===== src/rtl/moving_average_pkg.sv =====
// Shared types and constants for the moving-average filter bank controller.
// Select encodings, required window depths and the select-to-depth map.
package moving_average_pkg;

  typedef enum logic [1:0] {
    WARMUP = 2'd0,
    CLEAR  = 2'd1,
    RUN    = 2'd2
  } state_e;

  localparam logic [1:0] SEL_W2   = 2'b00;
  localparam logic [1:0] SEL_W4   = 2'b01;
  localparam logic [1:0] SEL_W8   = 2'b10;
  localparam logic [1:0] SEL_CASC = 2'b11;

  localparam int CNT_W = 4;

  localparam logic [CNT_W-1:0] DEPTH_W2   = 4'd2;
  localparam logic [CNT_W-1:0] DEPTH_W4   = 4'd4;
  localparam logic [CNT_W-1:0] DEPTH_W8   = 4'd8;
  localparam logic [CNT_W-1:0] DEPTH_CASC = 4'd9;

  // Cascade needs one extra sample to prime its 2-tap stage.
  function automatic logic [CNT_W-1:0] depth_of(input logic [1:0] sel);
    logic [CNT_W-1:0] d;
    d = DEPTH_W2;
    case (sel)
      SEL_W2:   d = DEPTH_W2;
      SEL_W4:   d = DEPTH_W4;
      SEL_W8:   d = DEPTH_W8;
      SEL_CASC: d = DEPTH_CASC;
      default:  d = DEPTH_W2;
    endcase
    return d;
  endfunction

endpackage


===== src/rtl/ma_qual_delay.sv =====
// Qualifier delay line: one bit per cycle, two read taps, sync flush.
// Tap N returns the bit pushed N cycles earlier.
module ma_qual_delay #(
  parameter int DEPTH = 4,
  parameter int TAP_A = 2,
  parameter int TAP_B = 4
) (
  input  logic clk,
  input  logic reset,
  input  logic flush_i,
  input  logic bit_i,
  output logic tap_a_o,
  output logic tap_b_o
);

  logic [DEPTH-1:0] line_q;
  logic [DEPTH-1:0] line_d;

  always_comb begin
    line_d = '0;
    if (!flush_i) begin
      line_d[0] = bit_i;
      for (int i = 1; i < DEPTH; i++) begin
        line_d[i] = line_q[i-1];
      end
    end
  end

  always_ff @(posedge clk) begin
    if (reset) begin
      line_q <= '0;
    end else begin
      line_q <= line_d;
    end
  end

  assign tap_a_o = line_q[TAP_A-1];
  assign tap_b_o = line_q[TAP_B-1];

endmodule


===== src/rtl/moving_average_ctrl.sv =====
// Sequencer for the moving-average bank: select register, clear and
// warm-up, strobe gating and output-strobe qualification.
import moving_average_pkg::*;

module moving_average_ctrl #(
  parameter int CLEAR_CYCLES = 2,
  parameter int LAT_SINGLE   = 2,
  parameter int LAT_CASCADE  = 4
) (
  input  logic       clk,
  input  logic       reset,
  input  logic       cfg_req_i,
  input  logic [1:0] cfg_sel_i,
  output logic       cfg_ack_o,
  input  logic       strobe_i,
  output logic       filt_strobe_o,
  output logic       filt_clear_o,
  output logic [1:0] filt_sel_o,
  input  logic       filt_strobe_i,
  output logic       out_valid_o,
  output logic       busy_o,
  output logic       drop_o
);

  localparam int QDEPTH =
    (LAT_SINGLE > LAT_CASCADE) ? LAT_SINGLE : LAT_CASCADE;
  localparam int CW =
    (CLEAR_CYCLES > 1) ? $clog2(CLEAR_CYCLES) : 1;
  localparam logic [CW-1:0] CLR_LAST = CW'(CLEAR_CYCLES - 1);

  state_e           state_q, state_d;
  logic [1:0]       sel_q, sel_d;
  logic [CNT_W-1:0] cnt_q, cnt_d;
  logic [CW-1:0]    clr_q, clr_d;

  logic [CNT_W-1:0] depth;
  logic [CNT_W-1:0] cnt_inc;
  logic             accept;
  logic             fwd;
  logic             drop;
  logic             last_clr;
  logic             qual_bit;
  logic             tap_s;
  logic             tap_c;

  assign depth   = depth_of(sel_q);
  assign cnt_inc = cnt_q + 1'b1;

  always_comb begin
    state_d  = state_q;
    sel_d    = sel_q;
    cnt_d    = cnt_q;
    clr_d    = clr_q;
    accept   = 1'b0;
    fwd      = 1'b0;
    drop     = 1'b0;
    last_clr = 1'b0;
    qual_bit = 1'b0;
    unique case (state_q)
      CLEAR: begin
        drop = strobe_i;
        if (clr_q == CLR_LAST) begin
          last_clr = 1'b1;
          state_d  = WARMUP;
          cnt_d    = '0;
          clr_d    = '0;
        end else begin
          clr_d = clr_q + 1'b1;
        end
      end
      WARMUP, RUN: begin
        if (cfg_req_i) begin
          accept  = 1'b1;
          drop    = strobe_i;
          sel_d   = cfg_sel_i;
          clr_d   = '0;
          state_d = CLEAR;
        end else if (strobe_i) begin
          fwd = 1'b1;
          if (state_q == RUN) begin
            qual_bit = 1'b1;
          end else if (cnt_inc >= depth) begin
            // D-th sample since the clear: window now fully real.
            qual_bit = 1'b1;
            cnt_d    = depth;
            state_d  = RUN;
          end else begin
            cnt_d = cnt_inc;
          end
        end
      end
      default: begin
        state_d = WARMUP;
      end
    endcase
  end

  always_ff @(posedge clk) begin
    if (reset) begin
      state_q <= WARMUP;
      sel_q   <= SEL_W2;
      cnt_q   <= '0;
      clr_q   <= '0;
    end else begin
      state_q <= state_d;
      sel_q   <= sel_d;
      cnt_q   <= cnt_d;
      clr_q   <= clr_d;
    end
  end

  ma_qual_delay #(
    .DEPTH (QDEPTH),
    .TAP_A (LAT_SINGLE),
    .TAP_B (LAT_CASCADE)
  ) u_qual (
    .clk     (clk),
    .reset   (reset),
    .flush_i (accept),
    .bit_i   (qual_bit),
    .tap_a_o (tap_s),
    .tap_b_o (tap_c)
  );

  assign filt_strobe_o = fwd;
  assign drop_o        = drop;
  assign cfg_ack_o     = last_clr;
  assign filt_clear_o  = (state_q == CLEAR);
  assign busy_o        = (state_q != RUN);
  assign filt_sel_o    = sel_q;
  assign out_valid_o   = filt_strobe_i &
                         ((sel_q == SEL_CASC) ? tap_c : tap_s);

endmodule


===== config.mk =====
export PLATFORM = asap7
export DESIGN_NAME = moving_average_ctrl
export DESIGN_NICKNAME = d
export VERILOG_FILES = /design/src/rtl/moving_average_pkg.sv /design/src/rtl/ma_qual_delay.sv /design/src/rtl/moving_average_ctrl.sv
export SDC_FILE = /design/constraint.sdc
export NUM_CORES = 1
export LEC_CHECK = 0
export ABC_AREA = 1
export ABC_CLOCK_PERIOD_IN_PS = 335
export BUFFER_PORTS_ARGS = -buffer_cell BUFx3_ASAP7_75t_R
export CAP_MARGIN = 25
export CORE_MARGIN = 1
export CORE_UTILIZATION = 30
export CORNER = WC
export CTS_CLUSTER_DIAMETER = 30
export DETAILED_ROUTE_END_ITERATION = 10
export PLACE_DENSITY = 0.48
export SKIP_LAST_GASP = 1
export SYNTH_ARGS = -nofsm -noshare
export SYNTH_HDL_FRONTEND = slang
export SYNTH_SLANG_ARGS = --single-unit

===== constraint.sdc =====
# times in ps, capacitances in fF
create_clock -name clk -period 335 [get_ports clk]
set_input_delay 67 -clock clk [delete_from_list [all_inputs] [get_ports clk]]
set_output_delay 67 -clock clk [all_outputs]
set_load 1 [all_outputs]

===== asap7_excerpts/config.mk =====
# Some lines of asap7/config.mk
# The design's config.mk overrides what is set with ?=.
export DONT_USE_CELLS          = *x1p*_ASAP7* *xp*_ASAP7*
export DONT_USE_CELLS          += SDF* ICG*
export IO_PLACER_H             ?= M4
export IO_PLACER_V             ?= M5
export PLACE_DENSITY ?= 0.60
export MIN_ROUTING_LAYER       ?= M2
export MIN_CLK_ROUTING_LAYER   ?= M4
export MAX_ROUTING_LAYER       ?= M7

===== asap7_excerpts/tech.lef =====
# Some lines of asap7/lef/asap7_tech_1x_201209.lef
LAYER M1
  TYPE ROUTING ;
  DIRECTION VERTICAL ;
  PITCH 0.036 ;
  WIDTH 0.018 ;
END M1
LAYER M2
  TYPE ROUTING ;
  DIRECTION HORIZONTAL ;
  WIDTH 0.018 ;
  PITCH 0.045 0.036 ;
END M2
LAYER M3
  TYPE ROUTING ;
  DIRECTION VERTICAL ;
  PITCH 0.036 ;
  WIDTH 0.018 ;
END M3
LAYER M4
  TYPE ROUTING ;
  DIRECTION HORIZONTAL ;
  PITCH 0.048 ;
  WIDTH 0.024 ;
END M4
LAYER M5
  TYPE ROUTING ;
  DIRECTION VERTICAL ;
  PITCH 0.048 ;
  WIDTH 0.024 ;
END M5
LAYER M6
  TYPE ROUTING ;
  DIRECTION HORIZONTAL ;
  PITCH 0.064 ;
  WIDTH 0.032 ;
END M6
LAYER M7
  TYPE ROUTING ;
  DIRECTION VERTICAL ;
  PITCH 0.064 ;
  WIDTH 0.032 ;
  TYPE ROUTING ;
  DIRECTION VERTICAL ;
END M7
# Some lines of asap7/lef/asap7sc7p5t_28_R_1x_220121a.lef
SITE asap7sc7p5t
  CLASS CORE ;
  SIZE 0.054 BY 0.270 ;
END asap7sc7p5t

===== asap7_excerpts/setRC.tcl =====
# Some lines of asap7/setRC.tcl
# kohm/um and fF/um, for estimates until the routed wires are extracted.
set_layer_rc -layer M2 -resistance 4.62311E-02 -capacitance 1.84542E-01
set_layer_rc -layer M3 -resistance 3.63251E-02 -capacitance 1.53955E-01
set_layer_rc -layer M4 -resistance 2.03083E-02 -capacitance 1.89434E-01
set_layer_rc -layer M5 -resistance 1.93005E-02 -capacitance 1.71593E-01
set_layer_rc -layer M6 -resistance 1.18619E-02 -capacitance 1.76146E-01
set_layer_rc -layer M7 -resistance 1.25311E-02 -capacitance 1.47030E-01
set_wire_rc -signal -resistance 3.23151E-02 -capacitance 1.73323E-01
set_wire_rc -clock -resistance 5.13971E-02 -capacitance 1.44549E-01

===== asap7_excerpts/cells.lib =====
/* Excerpt of the cell library that the flow read, with its values unchanged. It holds, for a
   selection of cell families, the type with the most total area after synthesis of the first run.
   It also covers part of the worst setup path after synthesis of the first run. Delay tables are
   given for some arcs of that path. The other tables are samples, cut to their first index points.
   All files have the units and conditions of the first. Other cells, attributes and tables are
   omitted. */
/* asap7/lib/NLDM/asap7sc7p5t_AO_RVT_SS_nldm_211120.lib.gz */
library (asap7sc7p5t_AO_RVT_SS_nldm_211120) {
  delay_model : table_lookup;
  capacitive_load_unit (1,ff);
  leakage_power_unit : "1pW";
  time_unit : "1ps";
  voltage_unit : "1V";
  nom_temperature : 100;
  nom_voltage : 0.63;
  operating_conditions (PVT_0P63V_100C) {
    process : 1;
    temperature : 100;
    voltage : 0.63;
  }
  cell (AOI21x1_ASAP7_75t_R) {
    area : 0.11664;
    leakage_power () {
      value : 1808.77;
    }
    pin (Y) {
      direction : output;
      function : "(!A1 * !B) + (!A2 * !B)";
      max_capacitance : 23.04;
    }
    pin (A1) {
      direction : input;
      capacitance : 1.02945;
    }
    pin (A2) {
      direction : input;
      capacitance : 0.885352;
    }
    pin (B) {
      direction : input;
      capacitance : 1.06635;
    }
  }
}
/* asap7/lib/NLDM/asap7sc7p5t_INVBUF_RVT_SS_nldm_220122.lib.gz */
library (asap7sc7p5t_INVBUF_RVT_SS_nldm_211120) {
  lu_table_template (delay_template_7x7_x1) {
    variable_1 : input_net_transition;
    variable_2 : total_output_net_capacitance;
  }
  cell (BUFx6f_ASAP7_75t_R) {
    area : 0.1458;
    pin (Y) {
      direction : output;
      function : "A";
      max_capacitance : 184.32;
      timing () {
        related_pin : "A";
        timing_sense : positive_unate;
        timing_type : combinational;
        cell_rise (delay_template_7x7_x1) {
          index_1 ("5, 10, 20, 40, 80, 160, 320");
          index_2 ("2.88, 5.76, 11.52, 23.04, 46.08, 92.16, 184.32");
          values ( \
            "20.5335, 24.3213, 31.0418, 43.7513, 68.6791, 118.332, 217.476", \
            "22.4354, 26.2877, 32.9521, 45.683, 70.6435, 120.283, 219.439", \
            "26.0903, 29.8465, 36.5101, 49.2132, 74.2049, 123.891, 223.056", \
            "32.6793, 36.4116, 43.1712, 55.8653, 80.8319, 130.511, 229.672", \
            "41.9632, 45.89, 52.7456, 65.4894, 90.5078, 140.126, 239.295", \
            "55.0518, 59.2984, 66.3618, 79.146, 104.113, 153.693, 252.871", \
            "72.2747, 77.3622, 84.9622, 97.9026, 122.668, 172.183, 271.924" \
          );
        }
      }
    }
    pin (A) {
      direction : input;
      capacitance : 1.11924;
    }
  }
}
/* asap7/lib/NLDM/asap7sc7p5t_SEQ_RVT_SS_nldm_220123.lib */
library (asap7sc7p5t_SEQ_RVT_SS_nldm_220123) {
  power_lut_template (passive_power_template_7x1) {
    variable_1 : input_transition_time;
  }
  cell (DFFHQNx1_ASAP7_75t_R) {
    area : 0.2916;
    leakage_power () {
      value : 3148.24;
    }
    pin (QN) {
      direction : output;
      function : "IQN";
      max_capacitance : 46.08;
    }
    pin (CLK) {
      direction : input;
      capacitance : 0.446638;
      internal_power () {
        when : "(!D * !QN)";
        fall_power (passive_power_template_7x1) {
          index_1 ("5, 10, 20");
          values ( \
            "0.451302, 0.449199, 0.445102" \
          );
        }
      }
    }
    pin (D) {
      direction : input;
      capacitance : 0.524726;
    }
    ff (IQN,IQNN) {
      clocked_on : "CLK";
      next_state : "!D";
    }
  }
}
/* asap7/lib/NLDM/asap7sc7p5t_SIMPLE_RVT_SS_nldm_211120.lib.gz */
library (asap7sc7p5t_SIMPLE_RVT_SS_nldm_211120) {
  lu_table_template (delay_template_7x7_x1) {
    variable_1 : input_net_transition;
    variable_2 : total_output_net_capacitance;
  }
  cell (NAND2x1_ASAP7_75t_R) {
    area : 0.08748;
    leakage_power () {
      value : 1019.9;
    }
    pin (Y) {
      direction : output;
      function : "(!A) + (!B)";
      max_capacitance : 46.08;
      timing () {
        related_pin : "B";
        timing_sense : negative_unate;
        timing_type : combinational;
        cell_rise (delay_template_7x7_x1) {
          index_1 ("5, 10, 20, 40, 80, 160, 320");
          index_2 ("0.72, 1.44, 2.88, 5.76, 11.52, 23.04, 46.08");
          values ( \
            "12.3744, 17.2705, 26.6898, 45.2205, 82.0822, 155.694, 302.851", \
            "13.9611, 18.9133, 28.3629, 46.9443, 83.8282, 157.491, 304.64", \
            "17.548, 22.3197, 31.8669, 50.5575, 87.4359, 161.049, 308.168", \
            "23.1055, 29.3877, 39.2225, 57.8283, 94.6082, 168.332, 315.63", \
            "30.7731, 39.3122, 52.6255, 72.7843, 109.539, 182.741, 330.503", \
            "41.2719, 53.0757, 71.5333, 99.1841, 140.36, 213.306, 360.3", \
            "56.4957, 71.9807, 96.7436, 134.789, 192.036, 275.345, 422.132" \
          );
        }
      }
    }
    pin (A) {
      direction : input;
      capacitance : 0.924899;
    }
    pin (B) {
      direction : input;
      capacitance : 0.924444;
    }
  }
  cell (NOR2x1_ASAP7_75t_R) {
    area : 0.08748;
    leakage_power () {
      value : 1352.53;
    }
    pin (Y) {
      direction : output;
      function : "(!A * !B)";
      max_capacitance : 46.08;
    }
    pin (A) {
      direction : input;
      capacitance : 0.940205;
    }
    pin (B) {
      direction : input;
      capacitance : 0.955654;
    }
  }
  cell (NOR2x2_ASAP7_75t_R) {
    area : 0.1458;
    pin (Y) {
      direction : output;
      function : "(!A * !B)";
      max_capacitance : 92.16;
      timing () {
        related_pin : "B";
        timing_sense : negative_unate;
        timing_type : combinational;
        cell_rise (delay_template_7x7_x1) {
          index_1 ("5, 10, 20, 40, 80, 160, 320");
          index_2 ("1.44, 2.88, 5.76, 11.52, 23.04, 46.08, 92.16");
          values ( \
            "12.3459, 17.1051, 26.3921, 44.7847, 81.5403, 154.86, 301.297", \
            "13.7736, 18.5848, 27.926, 46.3576, 82.9721, 156.307, 302.844", \
            "16.6781, 21.4803, 30.8185, 49.2726, 85.8668, 159.17, 305.61", \
            "20.7427, 27.0768, 37.1449, 55.6709, 92.3044, 165.312, 311.849", \
            "25.6614, 34.1829, 47.7069, 68.4338, 105.231, 178.364, 324.004", \
            "31.064, 42.6619, 60.8391, 88.4123, 131.155, 204.422, 350.074", \
            "36.9558, 51.8464, 76.2493, 112.993, 170.197, 256.391, 402.976" \
          );
        }
      }
    }
    pin (A) {
      direction : input;
      capacitance : 1.81013;
    }
    pin (B) {
      direction : input;
      capacitance : 1.92722;
    }
  }
}

The excerpt's cells in the synthesized netlist of the first run
instances and area
  cell type                      count  area of all instances (µm²)
  DFFHQNx1                       13     3.791
  AOI21x1                        11     1.283
  NAND2x1                        12     1.050
  NOR2x1                         11     0.962
  BUFx6f                         3      0.437
  NOR2x2                         2      0.292
  types not in the excerpt (15)  62     5.468
  all cells                      114    13.282

Cell delays on the worst setup path before layout of the first run
OpenSTA, ideal clock, no wires.

launch
  kind = flip-flop to flip-flop
  launch clock arrival = 0.0 ps

arc by arc
  cell type  arc      edges       slew at the input (ps)  load (fF)  arc delay (ps)  arrival at the output (ps)
  DFFHQNx1   CLK->QN  rise->rise  0.0                     3.88       94.6            94.6
  INVx1      A->Y     rise->fall  72.2                    4.81       52.9            147.5
  NAND2x2    A->Y     fall->rise  61.2                    3.75       41.8            189.2
  AOI21x1    A2->Y    rise->fall  48.0                    0.92       21.0            210.2
  NAND2x1    B->Y     fall->rise  26.2                    0.96       21.0            231.2
  NOR2x1     B->Y     rise->fall  25.3                    3.16       29.8            260.9
  NOR2x2     B->Y     fall->rise  41.0                    3.02       27.7            288.7
  OA211x2    A1->Y    rise->rise  35.2                    1.12       45.6            334.3
  BUFx6f     A->Y     rise->rise  21.5                    0.52       23.5            357.8

at the end point
  data arrival time = 357.8 ps
  data required time = 308.1 ps
  path slack = -49.7 ps

==> impl_results.md, run 1 <==
* Status: finished with violations
* Failing checks: setup timing
* ANT cells at 0
* Post-synthesis register bit count at 13
* Row count at 24
* Syn avg cell area at 0.117 um^2
* Min Hold Slack at 15.0 ps
* Share of the synthesized area in the top cell type at 28.5%
* Rel. slew slack at 67.0%
* Drt first pass iters at 1
* Sequential Area at 3.79 um^2
* Req. time, crit path at 383 ps
* Port Buf Inserts at 14
* Synth Warn # at 1
* R2R Path Start: cnt_q[1]
* Most used DFF post-synth: DFFHQNx1
* Mapped Area at 13.3 um^2
* R2R setup slack at -43 ps
* Worst Hold Endpoint: cnt_q[2]
* Clock latency on the worst-skew pair at 62 ps
* Synth area leaders: DFFHQNx1 (29%), AOI21x1 (9.7%), NAND2x1 (7.9%)
* Worst-path fanout max at 5
* VDD IR max at 1100 uV
* Routability cong. at 0.500
* Skew final at 5.32 ps
* Final Hold Fails at 0
* Setup CP Type: reg2reg
* CP arrival at 427 ps
* R2r endpoint: state_q[1]
* Vias in the first global route at 1077
* Crit path time final at 378 ps
* Hold Path Depth at 2
* Vias at 1099
* Hold_buf cts at 0
* Maximum clock rate at 2.64 GHz
* Yosys cell types at 21
* Most frequent cell after synthesis: INVx1
* Aggregate global routing overflow at 0
* Util after Layout at 44.8%
* Startpoint types: flip-flop
* Synthesized Nets at 121
* Detailed placement HPWL at 208 um
* Total routing usage reported by global routing at 4.57%
* Largest net degree at the start of global routing at 11
* Max-cap violations at 0
* Async S/R FF share, synth at 0%
* Dominant cell type by area after synthesis: DFFHQNx1
* Die Wd at 8.65 um
* Die Y at 8.65 um
* DR iter-0 viols at 0
* Largest family of logic cells by synthesized area: simple AND/OR/NAND/NOR gates
* CTS Buffer Depth at 2
* Synth Instances at 114
* Max H-tree Level at 1
* Core ar. at 42.7 um^2
* XOR/XNOR Fraction of Synth Area at 2.41%
* TritonCTS buffer count at 3
* PwrDens at 5510 nW/um^2
* Post-route ant nets at 0
* DRC Markers at 0
* Root Buffer Master: BUFx2
* Post-synth top cells: INVx1 (16), DFFHQNx1 (13), NAND2x1 (12)
* Via density at 5.14
* Post-synthesis simple-gate area fraction at 31.1%
* Static Leak at 271 nW
* CTS tree: built
* RSZ-0062 raised after global routing: true
* Final setup fails at 12
* Wire per inst at 1.22 um
* Final count of pins violating max slew at 0
* Multi-input logic area at 7.95 um^2
* Period utilization at 113%
* Die Area at 74.9 um^2
* Initial core utilization at 31.1%
* Reg2Reg Depth at 8
* Pin slew with the least headroom to its limit at 106 ps
* I/O pin total at 15
* Min-delay src: reset
* HP Class: in2reg
* Num Clock Sinks at 13
* Critical Path End Type: flip-flop
* Post-synthesis compound-gate area fraction at 25.9%
* First-pass GRT wire length at 446 um
* Clock transition at path regs at 41 ps
* Post-layout nets at 174
* Share of cells above drive strength 1 at 51.2%
* Fillers at 217
* Sequential element share of the synthesized area at 28.5%
* DRT Wirelength at 262 um
* Adder-cell share of the synthesized area at 0%
* Area delta synth->final at 44.1%
* Final worst slack at -43.4 ps
[placed cells by master, fill, tap and decap left out, drive strengths merged]
| master | n |
|---|---|
| XNOR2 | 1 |
| AO21 | 2 |
| NAND2 | 14 |
| NAND3 | 1 |
| XOR2 | 1 |
| INV | 20 |
| OA211 | 3 |
| AOI21 | 11 |
| OA21 | 8 |
| NOR3 | 2 |
| DFFHQN | 13 |
| AND2 | 5 |
| AND3 | 7 |
| NOR2 | 13 |
| OAI21 | 7 |
| BUF | 58 |
[where the power goes]
group | internal [W] | switching, W
sequential | 0.0000388 | 0.00000142
clock | 0.00000943 | 0.0000124
combinational | 0.0000218 | 0.0000212
total | 0.0000701 | 0.0000351
[routing by layer]
layer	wire length (um)	part of all wire [%]	vias to the layer above	track usage [%]
M7	0	0	-	0
M6	0	0	0	0
M5	9	3.4	0	1.43
M4	20	7.6	11	2.34
M3	133	51	40	9.52
M2	100	38	583	8.85
M1	-	-	465	-
[through the flow]
| step | area [um^2] | total power, W | setup WS [ps] | cells | TNS (ps) |
|---|---|---|---|---|---|
| 4_1_cts | 18.6 | 0.000104 | -41.2 | 209 | -309 |
| 2_1_floorplan | 13.3 | 0.0000691 | -29.7 | 114 | -99.1 |
| 3_3_place_gp | 17.2 | 0.0000795 | -49.0 | 194 | -223 |
| 5_1_grt | 19.1 | 0.000109 | -54.3 | 214 | -443 |
| 3_5_place_dp | 17.2 | 0.0000793 | -42.6 | 194 | -201 |
| 6_report | 19.1 | 0.000105 | -43.4 | 214 | -308 |
[logic make-up (layout without fill, tap and decap cells)]
group | count (synthesis) | count (layout)
xor gates and xnor gates | 2 | 2
buffers and inverters | 26 | 78
DFF | 13 | 13
AOI/OAI and AO/OA | 31 | 31
and+or+nand+nor | 42 | 42
[state kept, by name (all words and copies together) (netlist names)]
name	flops
clr_q	1
cnt_q	4
filt_sel_o	2
state_q	2
u_qual.line_q	4
[cell type report]
| class | instances | share of cell area [%] |
|---|---|---|
| Multi-Input combinational cell | 75 | 41.5 |
| Tap cell | 48 | 7.31 |
| Sequential cell | 13 | 19.8 |
| Inverter | 20 | 5.26 |
| Timing Repair Buffer | 54 | 24.6 |
| Clock buffer | 4 | 1.52 |
[how the worst max path moves through the flow]
stage,endpoint,cells after the start,startpoint
floorplan,u_qual.line_q[0],8,cnt_q[2]
global placement,cnt_q[1],9,cnt_q[2]
detailed placement,cnt_q[1],9,cnt_q[2]
CTS,cnt_q[1],9,cnt_q[1]
global route,state_q[1],8,cnt_q[1]
finish,state_q[1],8,cnt_q[1]
[worst max-delay path, cell delays in order, from the launching register on]
cell      delay (ps)
DFFHQNx1         105
BUFx6f            42
XOR2x2            51
AOI21x1           15
NAND2x1           22
NOR2x1            35
NOR2x2            32
AO21x1            33
AND2x2            29
[repair_timing]
item | 4_1_cts | 5_1_grt
setup buffers | 11 | 6
gates resized for setup | 13 | 9
pin swaps | 6 | 9
endpoints found under the hold margin | 0 | 0
setup endpoints to repair | 11 | 13
Power figures use the tool's default switching activity.
==> run 2, diff against run 1 <==
--- a/config.mk
+++ b/config.mk
@@ -9,12 +9,15 @@
 export ABC_CLOCK_PERIOD_IN_PS = 335
 export BUFFER_PORTS_ARGS = -buffer_cell BUFx3_ASAP7_75t_R
 export CAP_MARGIN = 25
+export CELL_PAD_IN_SITES_DETAIL_PLACEMENT = 1
+export CELL_PAD_IN_SITES_GLOBAL_PLACEMENT = 2
 export CORE_MARGIN = 1
 export CORE_UTILIZATION = 30
 export CORNER = WC
+export CTS_BUF_LIST = BUFx4_ASAP7_75t_R BUFx8_ASAP7_75t_R
 export CTS_CLUSTER_DIAMETER = 30
 export DETAILED_ROUTE_END_ITERATION = 10
-export PLACE_DENSITY = 0.48
+export PLACE_DENSITY = 0.69
 export SKIP_LAST_GASP = 1
 export SYNTH_ARGS = -nofsm -noshare
 export SYNTH_HDL_FRONTEND = slang
==> run 2 against run 1 <==
Compared with the run above: the run still ends with setup timing unresolved; global-route usage rose by 0.57 points; worst hold slack got worse by 3.3 ps; sequential share of layout area fell by 0.63 points; wire length is 11% higher; clock power increased by 33%; largest power group unchanged; highest routed layer unchanged.
==> impl_results.md, run 2 (synthesis gave the netlist of run 1 again) <==
* Largest net degree at the start of global routing at 11 (unchanged)
* Port Buf Inserts at 14 (unchanged)
* Switching share of power at 31.2% (-2.1 points)
* Worst path most repeated cell: BUFx3
* Startpoint types: flip-flop
* DRC Markers at 0 (unchanged)
* Crit-path leading delay family: flip-flops
* Max-cap violations at 0 (unchanged)
* Drt first pass iters at 4 (+3)
* Worst Path Buf+Inv at 2 (+1)
* Final setup fails at 12 (unchanged)
* Die Area at 74.9 um^2 (unchanged)
* Sequential cell fraction of total power at 35.4% (-2.8 points)
* Fillers at 312 (+44%)
* Post-layout nets at 174 (unchanged)
* Post-route ant nets at 0 (unchanged)
* Detailed placement HPWL at 232 um (+12%)
* Overall Power at 0.000115 W (+8.8%)
* Logic pwr share at 39.4% (-1.7 points)
* CTS Buffer Depth at 2 (unchanged)
* HP Class: in2reg
* Failing checks: setup timing
* Core ar. at 42.7 um^2 (unchanged)
* Pin slew with the least headroom to its limit at 102 ps (-3.22 ps)
* Wire per inst at 1.36 um (+11%)
* ANT cells at 0 (unchanged)
* First-pass GRT wire length at 489 um (+9.6%)
* Setup CP Type: reg2out
* RSZ-0062 raised after global routing: true
* Rel. slew slack at 68.0% (+1.0 points)
* Skew final at 4.07 ps (-1.25 ps)
* DR iter-0 viols at 7 (+7)
* Share of cells above drive strength 1 at 54.2% (+3.0 points)
* CP arrival at 308 ps (-119 ps)
* CP max stage delay at 87 ps (-18 ps)
* Setup tns final at -274 ps (+33.6 ps)
* Psw at 0.0000358 W (+2.0%)
* Period utilization at 112% (-0.99 points)
* DRT Wirelength at 291 um (+11%)
* Maximum clock rate at 2.67 GHz (+0.89%)
* Cell chain of the critical path: NOR2x1 -> BUFx3 -> NAND2x1 -> OA211x2 -> BUFx3
* Clock transition at path regs at 28 ps (-13 ps)
* Num Clock Sinks at 13 (unchanged)
* Initial core utilization at 31.1% (unchanged)
* Vias at 1051 (-4.4%)
* Critical Path End Type: primary output
* Final Hold Fails at 0 (unchanged)
* Crit path time final at 375 ps (-3.32 ps)
* Die Wd at 8.65 um (unchanged)
* Routability cong. at 0.502 (+0.56%)
* PwrDens at 5800 nW/um^2 (+5.3%)
* Root Buffer Master: BUFx4
* Total routing usage reported by global routing at 5.14% (+0.57 points)
* Internal power at 0.0000786 W (+12%)
* Clock power frac at 25.2% (+4.5 points)
* Aggregate global routing overflow at 0 (unchanged)
* Status: finished with violations
* Max H-tree Level at 1 (unchanged)
* M4 wire len at 14 um (-30%)
* Clock latency on the worst-skew pair at 71 ps (+8 ps)
* Die Y at 8.65 um (unchanged)
* Non-filler cells, final at 214 (unchanged)
* Final worst slack at -40.1 ps (+3.32 ps)
* R2R setup slack at -39 ps (+5 ps)
* Final count of pins violating max slew at 0 (unchanged)
* Static Leak at 288 nW (+6.3%)
* Worst-path fanout max at 3 (-2)
* Req. time, crit path at 268 ps (-115 ps)
* I/O pin total at 15 (unchanged)
* Most frequent cells in the layout: BUFx3 (23), BUFx2 (23), INVx1 (14)
* VDD IR max at 1030 uV (-6.0%)
* CP max stage cell: DFFHQNx1
* Post-Place Cells at 194 (unchanged)
* CTS tree: built
* Vias in the first global route at 1131 (+5.0%)
* WL M2 at 117 um (+17%)
* M3 wire len at 150 um (+13%)
* TritonCTS buffer count at 3 (unchanged)
* Largest regs: cnt_q: 4 flops, u_qual.line_q: 4 flops
* Row count at 24 (unchanged)
* Via density at 4.91 (-4.4%)
* Hold_buf cts at 0 (unchanged)
* Area delta synth->final at 48.9%
[run 2: path summary, 6_finish.rpt]
kind                                        from                to  depth (start not counted)
worst max-delay path               filt_sel_o[1]       out_valid_o                          5
worst min-delay path                       reset          cnt_q[2]                          2
worst max register to register          cnt_q[1]        state_q[1]                          8
worst min register to register  u_qual.line_q[0]  u_qual.line_q[1]                          2
[run 2: worst register-to-register path: stages (launching register included)]
cell	delay, ps
DFFHQNx1	103
BUFx6f	44
XOR2x2	52
AOI21x1	15
NAND2x1	29
NOR2x2	30
NOR2x2	27
AO21x1	31
AND2x2	29
[run 2: routing by layer]
metal  track usage (%)  vias up  part of all wire [%]
M4                1.80       10                   4.8
M2                10.5      557                    40
M7                   0        -                     0
M6                   0        0                     0
M5                2.00        0                   2.7
M3                10.6       21                    52
M1                   -      463                     -
[run 2: area by class of cell]
class	instances	area [um^2]	share of cell area [%]
multi-input cells	75	8.30	42.0
repair buffers	54	4.86	24.6
flip-flops and latches	13	3.79	19.2
well taps	48	1.40	7.08
inverters	20	1.02	5.16
clock buffers	4	0.408	2.06
[run 2: power by group through the flow]
stage	clock network (W)	logic [W]	registers, W
detailed placement	0	0.0000376	0.0000421
floorplan	0	0.0000273	0.0000418
finish	0.0000289	0.0000452	0.0000406
global route	0.0000303	0.0000475	0.0000407
CTS	0.0000293	0.0000431	0.0000406
global placement	0	0.0000375	0.0000421
[run 2: per-stage QoR]
| stage | utilization [%] | hold WS, ps | cell area (um^2) | worst slack (ps) |
|---|---|---|---|---|
| global route | 46.3 | 10.5 | 19.8 | -53.5 |
| floorplan | - | 58.3 | 13.3 | -29.7 |
| detailed placement | 40.3 | 85.6 | 17.2 | -46.7 |
| finish | 46.3 | 11.7 | 19.8 | -40.1 |
| CTS | 44.9 | 10.7 | 19.2 | -42.0 |
| global placement | 40.3 | 85.5 | 17.2 | -44.7 |
[run 2: repair_timing]
action	in CTS	in global routing
pin swaps	5	11
setup buffers	13	3
gates resized for setup	18	11
setup endpoints to repair	12	13
==> run 3, diff against run 2 <==
--- a/config.mk
+++ b/config.mk
@@ -7,7 +7,7 @@
 export LEC_CHECK = 0
 export ABC_AREA = 1
 export ABC_CLOCK_PERIOD_IN_PS = 335
-export BUFFER_PORTS_ARGS = -buffer_cell BUFx3_ASAP7_75t_R
+export BUFFER_PORTS_ARGS = -buffer_cell BUFx2_ASAP7_75t_R
 export CAP_MARGIN = 25
 export CELL_PAD_IN_SITES_DETAIL_PLACEMENT = 1
 export CELL_PAD_IN_SITES_GLOBAL_PLACEMENT = 2
@@ -17,6 +17,7 @@
 export CTS_BUF_LIST = BUFx4_ASAP7_75t_R BUFx8_ASAP7_75t_R
 export CTS_CLUSTER_DIAMETER = 30
 export DETAILED_ROUTE_END_ITERATION = 10
+export MAX_ROUTING_LAYER = M5
 export PLACE_DENSITY = 0.69
 export SKIP_LAST_GASP = 1
 export SYNTH_ARGS = -nofsm -noshare
==> run 3 against run 2 <==
Compared with the run above: the run still ends with setup timing unresolved; sequential cell count unchanged; wire length increased by 2.7%; first-iteration DRC count decreased by 100%; core utilization decreased by 0.61 points; fmax decreased by 0.64%; largest cell class unchanged.
==> impl_results.md, run 3 (synthesis gave the netlist of run 1 again) <==
* Status: finished with violations
* Failing checks: setup timing
* CP max stage delay at 88 ps (about the same)
* Wire per inst at 1.39 um (+2.3%)
* Most frequent cells in the layout: BUFx2 (29), BUFx3 (19), INVx1 (14)
* CP max stage cell: DFFHQNx1
* R2r endpoint: cnt_q[1]
* Final count of pins violating max slew at 0 (unchanged)
* Worst path most repeated cell: BUFx3
* Aggregate global routing overflow at 0 (unchanged)
* Worst Path Buf+Inv at 2 (unchanged)
* Num Clock Sinks at 13 (unchanged)
* ANT cells at 0 (unchanged)
* RSZ-0062 raised after global routing: true
* Final Hold Fails at 0 (unchanged)
* PwrDens at 5920 nW/um^2 (+2.1%)
* Clock transition at path regs at 29 ps (about the same)
* R2R Path Start: cnt_q[0]
* HP Class: in2reg
* Detailed placement HPWL at 229 um (-0.99%)
* DRT Wirelength at 299 um (+2.7%)
* Max-cap violations at 0 (unchanged)
* Row count at 24 (unchanged)
* Vias in the first global route at 1194 (+5.6%)
* Routability cong. at 0.546 (+8.6%)
* Rel. slew slack at 65.1% (-2.9 points)
* Area delta synth->final at 46.9%
* Multi-input logic area at 8.12 um^2 (-2.1%)
* DRC Markers at 0 (unchanged)
* Maximum clock rate at 2.65 GHz (-0.64%)
* First-pass GRT wire length at 509 um (+4.1%)
* Via density at 5.24 (+6.7%)
* Initial core utilization at 31.1% (unchanged)
* TritonCTS buffer count at 3 (unchanged)
* Hold Path Depth at 2 (unchanged)
* Fillers at 311 (-0.32%)
* Max H-tree Level at 1 (unchanged)
* DR iter-0 viols at 0 (-7)
* Final setup fails at 13 (+1)
* Die Area at 74.9 um^2 (unchanged)
* Largest net degree at the start of global routing at 11 (unchanged)
* Cell chain of the critical path: NOR2x1 -> BUFx3 -> NAND2x1 -> OA211x2 -> BUFx3
* Overall Power at 0.000115 W (+0.73%)
* Static Leak at 279 nW (-3.1%)
* Levels on crit path at 5 (unchanged)
* Crit path launch: filt_sel_o[0]
* Post-layout nets at 175 (+0.57%)
* Startpoint types: flip-flop
* Req. time, crit path at 268 ps (about the same)
* Die Wd at 8.65 um (unchanged)
* R2R setup slack at -36 ps (+2 ps)
* Vias at 1127 (+7.2%)
* CTS tree: built
* Total routing usage reported by global routing at 6.87% (+1.7 points)
* DR top layer: M5
* Drt first pass iters at 1 (-3)
* Pin slew with the least headroom to its limit at 112 ps (+9.21 ps)
* Sequential Area at 3.79 um^2 (unchanged)
* Worst-path fanout max at 3 (unchanged)
* Post-Place Cells at 194 (unchanged)
* Share of cells above drive strength 1 at 52.7% (-1.5 points)
* Commonest non-fill, non-tap cell in the layout: BUFx2
* Port Buf Inserts at 14 (unchanged)
* Crit path time final at 377 ps (+2.41 ps)
* Non-filler cells, final at 215 (+0.47%)
* Setup CP Type: reg2out
* M3 wire len at 154 um (+2.7%)
* CTS Buffer Depth at 2 (unchanged)
* Period utilization at 113% (+0.72 points)
* Post-route ant nets at 0 (unchanged)
* Crit-path leading delay family: flip-flops
* WL M2 at 120 um (+2.6%)
* Largest regs: cnt_q: 4 flops, u_qual.line_q: 4 flops
* CP arrival at 310 ps (+2 ps)
* M4 wire len at 14 um (unchanged)
* Root Buffer Master: BUFx4
* VDD IR max at 1050 uV (+1.3%)
* Die Y at 8.65 um (unchanged)
* Final worst slack at -42.5 ps (-2.41 ps)
* Clock latency on the worst-skew pair at 71 ps (about the same)
* Reg2Reg Depth at 10 (+2)
* Core ar. at 42.7 um^2 (unchanged)
* Skew final at 4.18 ps (+0.107 ps)
* Crit path to: out_valid_o
* Hold_buf cts at 0 (unchanged)
* Critical Path End Type: primary output
* I/O pin total at 15 (unchanged)
-- run 3: changes by cell type in the layout (fill, tap and decap cells not counted), moves of 2 or more --
cell,previous run,this run
BUFx2,23,29
BUFx3,23,19
NOR2x1,8,11
NOR2x2,5,2
BUFx6f,8,6
INVx4,0,2
-- run 3: area by class of cell --
class | instances | share of cell area [%]
clock buffer | 4 | 2.09
inverter | 20 | 5.23
multi-input combinational | 75 | 41.6
sequential | 13 | 19.4
tap | 48 | 7.17
timing repair buffer | 55 | 24.4
-- run 3: worst min-delay path by stage --
stage | from | end | slack (ps)
2_1_floorplan | reset | cnt_q[0] | 58
3_3_place_gp | u_qual.line_q[2] | u_qual.line_q[3] | 85
3_5_place_dp | u_qual.line_q[0] | u_qual.line_q[1] | 87
4_1_cts | reset | cnt_q[0] | 15
5_1_grt | reset | cnt_q[0] | 16
6_report | reset | cnt_q[0] | 15
-- run 3: timing repair --
action,4_1_cts,5_1_grt
setup buffers,16,1
gates resized for setup,24,7
pin swaps,7,5
setup endpoints to repair,13,13
-- run 3: power breakdown --
group	internal (W)	total [W]	switching (W)	leakage, nW
clock network	0.0000167	0.0000297	0.0000130	6.60
logic	0.0000230	0.0000453	0.0000221	238
registers	0.0000390	0.0000405	0.00000143	34.2
-- run 3: metal layers --
metal / vias up / global-route usage, %
M1: 466 / -
M2: 611 / 10.4
M3: 38 / 11.5
M4: 12 / 1.63
M5: 0 / 1.88
M6: 0 / -
M7: - / -
-- run 3: stage by stage --
step / TNS, ps / setup WS, ps / area (um^2) / util, % / hold WS [ps]
after floorplan: -99.1 / -29.7 / 13.3 / - / 58.3
after global placement: -212 / -48.6 / 17.0 / 39.8 / 85.3
after detailed placement: -221 / -48.5 / 17.0 / 39.8 / 87.1
after CTS: -322 / -42.2 / 19.3 / 45.2 / 14.7
after global routing: -433 / -51.3 / 19.5 / 45.7 / 16.1
final: -292 / -42.5 / 19.5 / 45.7 / 14.7
